===== config.mk =====
export PLATFORM = asap7
export DESIGN_NAME = hazard_ctrl
export DESIGN_NICKNAME = d
export VERILOG_FILES = /design/src/rtl/hazard_ctrl_pkg.sv /design/src/rtl/sat_counter.sv /design/src/rtl/hazard_ctrl.sv
export SDC_FILE = /design/constraint.sdc
export NUM_CORES = 1
export LEC_CHECK = 0
export BUFFER_PORTS_ARGS = -buffer_cell BUFx2_ASAP7_75t_R
export CORE_MARGIN = 1
export CORE_UTILIZATION = 47
export CORNER = TC
export CTS_BUF_LIST = BUFx4_ASAP7_75t_R BUFx8_ASAP7_75t_R BUFx16f_ASAP7_75t_R
export CTS_CLUSTER_DIAMETER = 20
export DETAILED_ROUTE_END_ITERATION = 10
export PLACE_DENSITY = 0.86
export SLEW_MARGIN = 10
export SYNTH_ARGS = -nofsm -noshare
export SYNTH_HDL_FRONTEND = slang
export SYNTH_SLANG_ARGS = --single-unit

===== constraint.sdc =====
# times in ps, capacitances in fF
create_clock -name clk_i -period 290 [get_ports clk_i]
set_clock_uncertainty 15 [all_clocks]
set_input_delay 0 -clock clk_i [delete_from_list [all_inputs] [get_ports clk_i]]
set_output_delay 0 -clock clk_i [all_outputs]
set_load 10 [all_outputs]

===== src/rtl/hazard_ctrl_pkg.sv =====
// rtl/hazard_ctrl_pkg.sv - shared pipeline constants and hazard controller state encoding
package hazard_ctrl_pkg;

  localparam int          REG_W         = 5;
  localparam int          CTRL_W_P      = 4;
  localparam logic [3:0]  CTRL_BUBBLE_P = 4'b1111;
  localparam int          CNT_W_P       = 16;

  typedef enum logic [1:0] {
    ST_RUN   = 2'd0,
    ST_STALL = 2'd1,
    ST_FLUSH = 2'd2
  } hz_state_e;

endpackage


===== src/rtl/sat_counter.sv =====
// rtl/sat_counter.sv - saturating event counter, holds at all-ones instead of wrapping
module sat_counter #(
  parameter int W = 16
) (
  input  logic         clk_i,
  input  logic         rst_i,
  input  logic         inc_i,
  output logic [W-1:0] cnt_o
);

  logic [W-1:0] r_cnt;

  always_ff @(posedge clk_i) begin
    if (rst_i) begin
      r_cnt <= '0;
    end else if (inc_i && (r_cnt != {W{1'b1}})) begin
      r_cnt <= r_cnt + 1'b1;
    end
  end

  assign cnt_o = r_cnt;

endmodule


===== src/rtl/hazard_ctrl.sv =====
// rtl/hazard_ctrl.sv - load-use stall / branch flush controller for the ID stage
module hazard_ctrl
  import hazard_ctrl_pkg::*;
#(
  parameter int                CTRL_W      = CTRL_W_P,
  parameter logic [CTRL_W-1:0] CTRL_BUBBLE = CTRL_BUBBLE_P,
  parameter int                CNT_W       = CNT_W_P
) (
  input  logic              clk_i,
  input  logic              rst_i,
  input  logic [REG_W-1:0]  ID_RSaddr1_i,
  input  logic [REG_W-1:0]  ID_RSaddr2_i,
  input  logic              ID_uses_rs2_i,
  input  logic [CTRL_W-1:0] EX_control_i,
  input  logic              EX_memread_i,
  input  logic [REG_W-1:0]  EX_RDaddr_i,
  input  logic              branch_taken_i,
  output logic              hazard_o,
  output logic              pc_write_o,
  output logic              IF_ID_write_o,
  output logic              IF_ID_flush_o,
  output logic [1:0]        state_o,
  output logic [CNT_W-1:0]  stall_cnt_o,
  output logic [CNT_W-1:0]  flush_cnt_o,
  output logic              err_o
);

  hz_state_e r_state;
  hz_state_e w_state_nxt;
  logic      r_err;
  logic      w_lu_raw;
  logic      w_stall_issue;
  logic      w_flush_issue;

  // Bubbles and x0 never produce a real value, so neither can be a hazard source.
  assign w_lu_raw = EX_memread_i
                 && (EX_control_i != CTRL_BUBBLE)
                 && (EX_RDaddr_i != '0)
                 && ((EX_RDaddr_i == ID_RSaddr1_i)
                     || (ID_uses_rs2_i && (EX_RDaddr_i == ID_RSaddr2_i)));

  assign w_flush_issue = !rst_i && branch_taken_i;
  assign w_stall_issue = !rst_i && !branch_taken_i && w_lu_raw;

  always_comb begin
    w_state_nxt   = ST_RUN;
    hazard_o      = 1'b0;
    pc_write_o    = 1'b1;
    IF_ID_write_o = 1'b1;
    IF_ID_flush_o = 1'b0;
    if (rst_i) begin
      hazard_o      = 1'b1;
      pc_write_o    = 1'b0;
      IF_ID_write_o = 1'b0;
      IF_ID_flush_o = 1'b1;
    end else if (branch_taken_i) begin
      w_state_nxt   = ST_FLUSH;
      hazard_o      = 1'b1;
      IF_ID_flush_o = 1'b1;
    end else if (w_lu_raw) begin
      w_state_nxt   = ST_STALL;
      hazard_o      = 1'b1;
      pc_write_o    = 1'b0;
      IF_ID_write_o = 1'b0;
    end
  end

  always_ff @(posedge clk_i) begin
    if (rst_i) begin
      r_state <= ST_RUN;
    end else begin
      r_state <= w_state_nxt;
    end
  end

  // A repeat load-use on the cycle after a stall means the bubble never reached EX.
  always_ff @(posedge clk_i) begin
    if (rst_i) begin
      r_err <= 1'b0;
    end else if (w_lu_raw && (r_state == ST_STALL)) begin
      r_err <= 1'b1;
    end
  end

  sat_counter #(.W(CNT_W)) u_stall_cnt (
    .clk_i (clk_i),
    .rst_i (rst_i),
    .inc_i (w_stall_issue),
    .cnt_o (stall_cnt_o)
  );

  sat_counter #(.W(CNT_W)) u_flush_cnt (
    .clk_i (clk_i),
    .rst_i (rst_i),
    .inc_i (w_flush_issue),
    .cnt_o (flush_cnt_o)
  );

  assign state_o = r_state;
  assign err_o   = r_err;

endmodule


==> results of run 1 <==
-- final cells by class --
| class | count | area, µm² |
|---|---|---|
| fill | 292 | 16.8 |
| multi-input combinational | 130 | 14.3 |
| clock buffer | 6 | 0.685 |
| inverter | 43 | 1.90 |
| clock inverter | 1 | 0.0583 |
| tap | 54 | 1.57 |
| timing repair buffer | 115 | 9.20 |
| sequential | 35 | 10.2 |
-- repair_timing --
item                                    in CTS  in global routing
pin swaps                                    8                 13
hold endpoints to repair                    10                  0
hold buffers                                 9                  0
setup buffers                                2                  7
endpoints found under the setup margin      17                 21
resized for setup                            2                  1
-- metal layers --
layer / vias up / routed length (µm) / track usage [%]
M5: 0 / 41 / 3.93
M2: 1172 / 196 / 15.4
M1: 948 / - / -
M7: - / 0 / 0
M4: 46 / 63 / 3.58
M3: 144 / 291 / 17.0
M6: 0 / 0 / 0
-- worst max-delay path, cell delays in order, from the launching register on --
cell and delay (ps):
DFFHQNx1 56, OR4x1 45, OR5x1 45, OA211x2 42
NAND2x2 24, BUFx6f 25, OAI21x1 9, OA211x2 35
-- cells in the mapped netlist (3+ instances only) --
cell and count:
DFFHQNx1 35, BUFx2 3, OR5x1 6, XNOR2x2 16, OR4x1 11, AND3x1 14
NOR2x1 6, OR2x2 3, AND2x2 8, INVx1 43, AO21x1 11, OAI21x1 5
OA21x2 5, AOI21x1 3, OR3x1 11, NAND2x1 11, OA211x2 9
-- through the flow --
stage	cells	worst slack, ps	hold WS (ps)	util, %
global route	384	-18.5	10.8	69.3
floorplan	215	-24.2	-3.24	-
detailed placement	359	-14.0	17.2	64.9
CTS	377	-8.67	9.68	68.1
finish	384	-11.7	9.29	69.3
global placement	359	-10.4	17.1	64.9
-- registers in the layout (all words and copies together), names as in the netlist --
register / cells
err_o: 1
state_o: 2
u_flush_cnt.cnt_o: 16
u_stall_cnt.cnt_o: 16
-- worst max path at each step --
stage | to | slack, ps | startpoint
2_1_floorplan | u_stall_cnt.cnt_o[8]$_SDFFE_PP0P_ | -24 | u_stall_cnt.cnt_o[7]$_SDFFE_PP0P_
3_3_place_gp | u_stall_cnt.cnt_o[6]$_SDFFE_PP0P_ | -10 | u_stall_cnt.cnt_o[10]$_SDFFE_PP0P_
3_5_place_dp | u_stall_cnt.cnt_o[13]$_SDFFE_PP0P_ | -14 | u_stall_cnt.cnt_o[1]$_SDFFE_PP0P_
4_1_cts | u_stall_cnt.cnt_o[8]$_SDFFE_PP0P_ | -9 | u_stall_cnt.cnt_o[1]$_SDFFE_PP0P_
5_1_grt | u_stall_cnt.cnt_o[6]$_SDFFE_PP0P_ | -18 | u_stall_cnt.cnt_o[9]$_SDFFE_PP0P_
6_report | u_stall_cnt.cnt_o[6]$_SDFFE_PP0P_ | -12 | u_stall_cnt.cnt_o[8]$_SDFFE_PP0P_
-- cell families (layout without fill, tap and decap cells) --
kind of cell,count (synthesis),count (layout),synth area share (%)
simple gates,78,78,27.7
buf+inv,50,165,9.95
compound gates,36,36,15.0
flops,35,35,37.8
xor+xnor,16,16,9.51
-- power by group through the flow --
stage / sequential, mW / clock (mW) / combinational [mW]
final: 0.143 / 0.0903 / 0.0352
after floorplan: 0.149 / 0 / 0.0218
after global routing: 0.143 / 0.0945 / 0.0365
after CTS: 0.143 / 0.0905 / 0.0347
after global placement: 0.149 / 0 / 0.0321
after detailed placement: 0.149 / 0 / 0.0326
==> flow_summary.toml, run 1 <==
[outcome]
status = "finished, violations left"
violations = "negative setup slack"

[route]
drc = 0
drt-wirelength-per-cell_um = 1.54
num_vias = 2310
via_per_inst = 6.02
drt-initial-drc-count = 10
first_pass_iters = 4
postRouteAntennaNets = 0
wirelength_um = 593

[grt]
grt-ovfl-total = 0
grt_first_pass_wirelength_um = 959
grt_max_degree = 28
grt.total_usage_pct = 8.19
grt_pass1_vias = 2329

[hold_path]
worstHoldStart = "EX_memread_i"
min_delay_worst_endpoint = "state_o[0]$_SDFF_PP0_"
min_delay_path_depth = 5
hp-class = "input port to flip-flop"

[power]
p_total_mw = 0.269
leakage_nw = 41.0
switching_share_pct = 24.4
p_clk_share_pct = 33.6
switchingPower_mw = 0.0655
irDropWorstVdd_mv = 2.28
p_seq_share_pct = 53.3
p_per_area_nw_per_um2 = 7090
internal_power_mw = 0.203
power_frac_comb_pct = 13.1

[cells_and_area]
layout-drive-gt1-share_pct = 51.8
design_area_um2 = 37.9
finish.net_count = 354
syn2layout_area_growth_pct = 40.5
final_common_cell = "BUFx2"
diodes = 0
final_cell_mix = "BUFx2, INVx1, BUFx3"

[yosys]
synth_area_um2 = 27.0
yosys-top-cells-area = "DFFHQNx1, XNOR2x2, INVx1"
avgSynthCellArea_um2 = 0.125
async_flop_share_pct = 0
synth_top_area_share_pct = 37.8
ys_seq_elements = 35
synth_cell_types = 28
ys_seq_area_share_pct = 37.8
synth_flop_cell = "DFFHQNx1"
synth_cells = 215
syn-num-nets = 239
yosysWarnings = 1
yosysTopAreaCell = "DFFHQNx1"

[floorplan]
row_count = 27
die_y_um = 9.58
initial_core_util_pct = 49.3
die_width_um = 9.58
die_area_um2 = 91.7
core-area_um2 = 54.7
pin_count = 63

[placed_design]
dp_hpwl_um = 462
place_congestion = 0.550
port_buffers = 62
placed_cell_area_um2 = 35.5

[critical_path]
end_kind = "flip-flop"
rr_startpoint = "u_stall_cnt.cnt_o[8]$_SDFFE_PP0P_"
critPathMaxFanout = 7
rr_worst_depth = 7
r2r_end = "u_stall_cnt.cnt_o[6]$_SDFFE_PP0P_"
r2r_slack_ps = -12
arrival_ps = 338
critPathKind = "flip-flop to flip-flop"
worst_ep_required_time_ps = 326
start_kind = "flip-flop"

[sta]
finalHoldViolCount = 0
period_minus_slack_ps = 302
maxSlewViolCount = 0
fin_crit_sh_pct = 104
finalSetupViolations = 12
slew_headroom_pct = 79.7
setup_slack_ps = -11.7
max_slew.worst_pin.slew_ps = 65.0
finalSetupTns_ps = -63.7
max_freq_mhz = 3310
rsz0062_at_grt = "yes"

[cts]
cts_made_buffers = 5
cts_tree = "done"
clkLatencyLatePin_ps = 55
cts_sinks = 35
htree_num_levels = 2
cts_buffer_depth = 2
clk_pin_slew_ps = 21
cts_root_buffer = "BUFx4"

[job]
max_cap_violations = 0
Power figures use the tool's default switching activity.
==> inputs of run 2 (changes only) <==
--- a/config.mk
+++ b/config.mk
@@ -6,5 +6,5 @@
 export NUM_CORES = 1
 export LEC_CHECK = 0
-export BUFFER_PORTS_ARGS = -buffer_cell BUFx2_ASAP7_75t_R
+export BUFFER_PORTS_ARGS = -buffer_cell BUFx4_ASAP7_75t_R
 export CORE_MARGIN = 1
 export CORE_UTILIZATION = 47
==> constraint.sdc (replaced) <==
# times in ps, capacitances in fF
create_clock -name clk_i -period 290 [get_ports clk_i]
set_clock_uncertainty 15 [all_clocks]
set_input_delay 14.5 -clock clk_i [delete_from_list [all_inputs] [get_ports clk_i]]
set_output_delay 14.5 -clock clk_i [all_outputs]
set_load 10 [all_outputs]
==> run 2 against run 1 <==
Net effect:
- the flow still finishes with violations (negative setup slack)
- sequential cell count is the same
- fmax shrank 0.15%
- hold slack lost 8.5 ps
- first-iteration DRC count grew to 3.5 times the previous value
- clock power shrank 2.5%
- sequential share of layout area shrank 1.4 points
- worst setup slack lost 0.44 ps
- die area is the same
- power grew 0.54%
- core utilization grew 3.7 points
- critical path depth is the same
- clock-buffer cell count shrank 1
- critical path type unchanged
- critical endpoint unchanged
==> flow_summary.toml, run 2 (synthesis gave the netlist of run 1 again) <==
[outcome]
status = "finished, violations left"
violations = "negative setup slack"

[cells_and_area]
final_common_cell = "BUFx4"
design_area_um2 = 39.9
syn2layout_area_growth_pct = 48.1
finish.net_count = 356
utilization_pct = 73.0
layout-drive-gt1-share_pct = 52.3
final_cell_mix = "BUFx4, BUFx3, INVx1"
diodes = 0
num-fill-cells = 271

[placed_design]
place_congestion = 0.550
dp_hpwl_um = 460
port_buffers = 62
placed_cell_area_um2 = 37.5

[sta]
max_slew.worst_pin.slew_ps = 63.6
finalSetupViolations = 15
finalHoldViolCount = 0
maxSlewViolCount = 0
slew_headroom_pct = 80.1
rsz0062_at_grt = "yes"
period_minus_slack_ps = 302
fin_crit_sh_pct = 104
setup_slack_ps = -12.2
max_freq_mhz = 3310

[power]
p_per_area_nw_per_um2 = 6760
switching_share_pct = 26.3
p_total_mw = 0.270
internal_power_mw = 0.199
switchingPower_mw = 0.0711
leakage_nw = 46.5
power_frac_comb_pct = 14.5
p_seq_share_pct = 52.9
irDropWorstVdd_mv = 1.94
p_clk_share_pct = 32.6

[cts]
cts_buffer_depth = 2
cts_root_buffer = "BUFx4"
cts_sinks = 35
htree_num_levels = 2
clk_pin_slew_ps = 22
clkLatencyLatePin_ps = 56
cts_tree = "done"
cts_made_buffers = 5

[floorplan]
pin_count = 63
initial_core_util_pct = 49.3
die_area_um2 = 91.7
die_width_um = 9.58
core-area_um2 = 54.7
die_y_um = 9.58
row_count = 27

[critical_path]
rr_worst_depth = 7
rr_startpoint = "u_stall_cnt.cnt_o[3]$_SDFFE_PP0P_"
arrival_ps = 339
r2r_end = "u_stall_cnt.cnt_o[6]$_SDFFE_PP0P_"
critPathKind = "flip-flop to flip-flop"
start_kind = "flip-flop"
r2r_slack_ps = -12
critPathMaxFanout = 7
worst_ep_required_time_ps = 327
end_kind = "flip-flop"

[hold_path]
hp-class = "input port to flip-flop"
min_delay_worst_endpoint = "state_o[1]$_SDFF_PP0_"
min_delay_path_depth = 4
worstHoldStart = "rst_i"

[grt]
grt_pass1_vias = 2285
grt_first_pass_wirelength_um = 954
grt_max_degree = 28
grt-ovfl-total = 0
grt.total_usage_pct = 8.22

[route]
drc = 0
drt-wirelength-per-cell_um = 1.56
num_vias = 2347
wirelength_um = 605
postRouteAntennaNets = 0
drt-initial-drc-count = 35
via_per_inst = 6.06
first_pass_iters = 3

[job]
max_cap_violations = 0
## run 2: changes by cell type in the layout (fill, tap and decap cells not counted), sizes merged
| cell | previous run | this run |
|---|---|---|
| INV | 44 | 46 |
| BUF | 121 | 122 |
## run 2: timing repair
item	CTS	global route
gates cloned	0	0
pin swaps	16	14
hold buffers	4	1
setup buffers	5	8
endpoints found under the hold margin	8	1
setup endpoints to repair	19	22
gates resized for setup	2	1
## run 2: cell type report
type | instances | area (µm²) | area share [%]
clock buffer | 5 | 0.510 | 1.28
clock inverter | 3 | 0.233 | 0.584
inverter | 43 | 1.90 | 4.74
multi-input combinational | 130 | 14.3 | 35.8
sequential | 35 | 10.2 | 25.5
tap | 54 | 1.57 | 3.94
timing repair buffer | 117 | 11.2 | 28.1
## run 2: worst max path at each step
stage | startpoint | to | slack (ps)
6_report | u_stall_cnt.cnt_o[3]$_SDFFE_PP0P_ | u_stall_cnt.cnt_o[6]$_SDFFE_PP0P_ | -12
5_1_grt | u_stall_cnt.cnt_o[9]$_SDFFE_PP0P_ | u_stall_cnt.cnt_o[3]$_SDFFE_PP0P_ | -20
4_1_cts | u_flush_cnt.cnt_o[8]$_SDFFE_PP0P_ | u_flush_cnt.cnt_o[5]$_SDFFE_PP0P_ | -12
3_5_place_dp | u_flush_cnt.cnt_o[11]$_SDFFE_PP0P_ | u_flush_cnt.cnt_o[5]$_SDFFE_PP0P_ | -16
3_3_place_gp | u_stall_cnt.cnt_o[10]$_SDFFE_PP0P_ | u_stall_cnt.cnt_o[6]$_SDFFE_PP0P_ | -8
2_1_floorplan | u_stall_cnt.cnt_o[7]$_SDFFE_PP0P_ | u_stall_cnt.cnt_o[8]$_SDFFE_PP0P_ | -24
## run 2: critical path: stages (launching register included)
cell and delay (ps):
DFFHQNx1 56, OR4x2 53, OR5x1 39, OA211x2 39, NAND2x2 24, BUFx6f 26, OAI21x1 9, OA211x2 35
## run 2: metrics by stage
step	setup WS (ps)	cells	setup TNS [ps]	hold slack [ps]
2_1_floorplan	-24.2	215	-221	11.3
3_3_place_gp	-8.04	361	-63.4	28.9
3_5_place_dp	-16.0	361	-127	29.8
4_1_cts	-12.0	378	-74.9	0.0939
5_1_grt	-20.0	387	-202	0.568
6_report	-12.2	387	-78.4	0.790
## run 2: power groups by stage
stage | Combinational (mW) | Sequential, mW | Clock [mW]
after floorplan | 0.0218 | 0.149 | 0
after global placement | 0.0370 | 0.149 | 0
after detailed placement | 0.0374 | 0.149 | 0
after CTS | 0.0383 | 0.143 | 0.0889
after global routing | 0.0404 | 0.143 | 0.0929
final | 0.0391 | 0.143 | 0.0880
## run 2: per-layer routing
layer	GRT usage, %	vias up	wire length (µm)
M3	16.7	157	301
M5	3.55	0	34
M1	-	953	-
M7	0	-	0
M4	3.54	46	63
M6	0	0	0
M2	16.3	1191	206
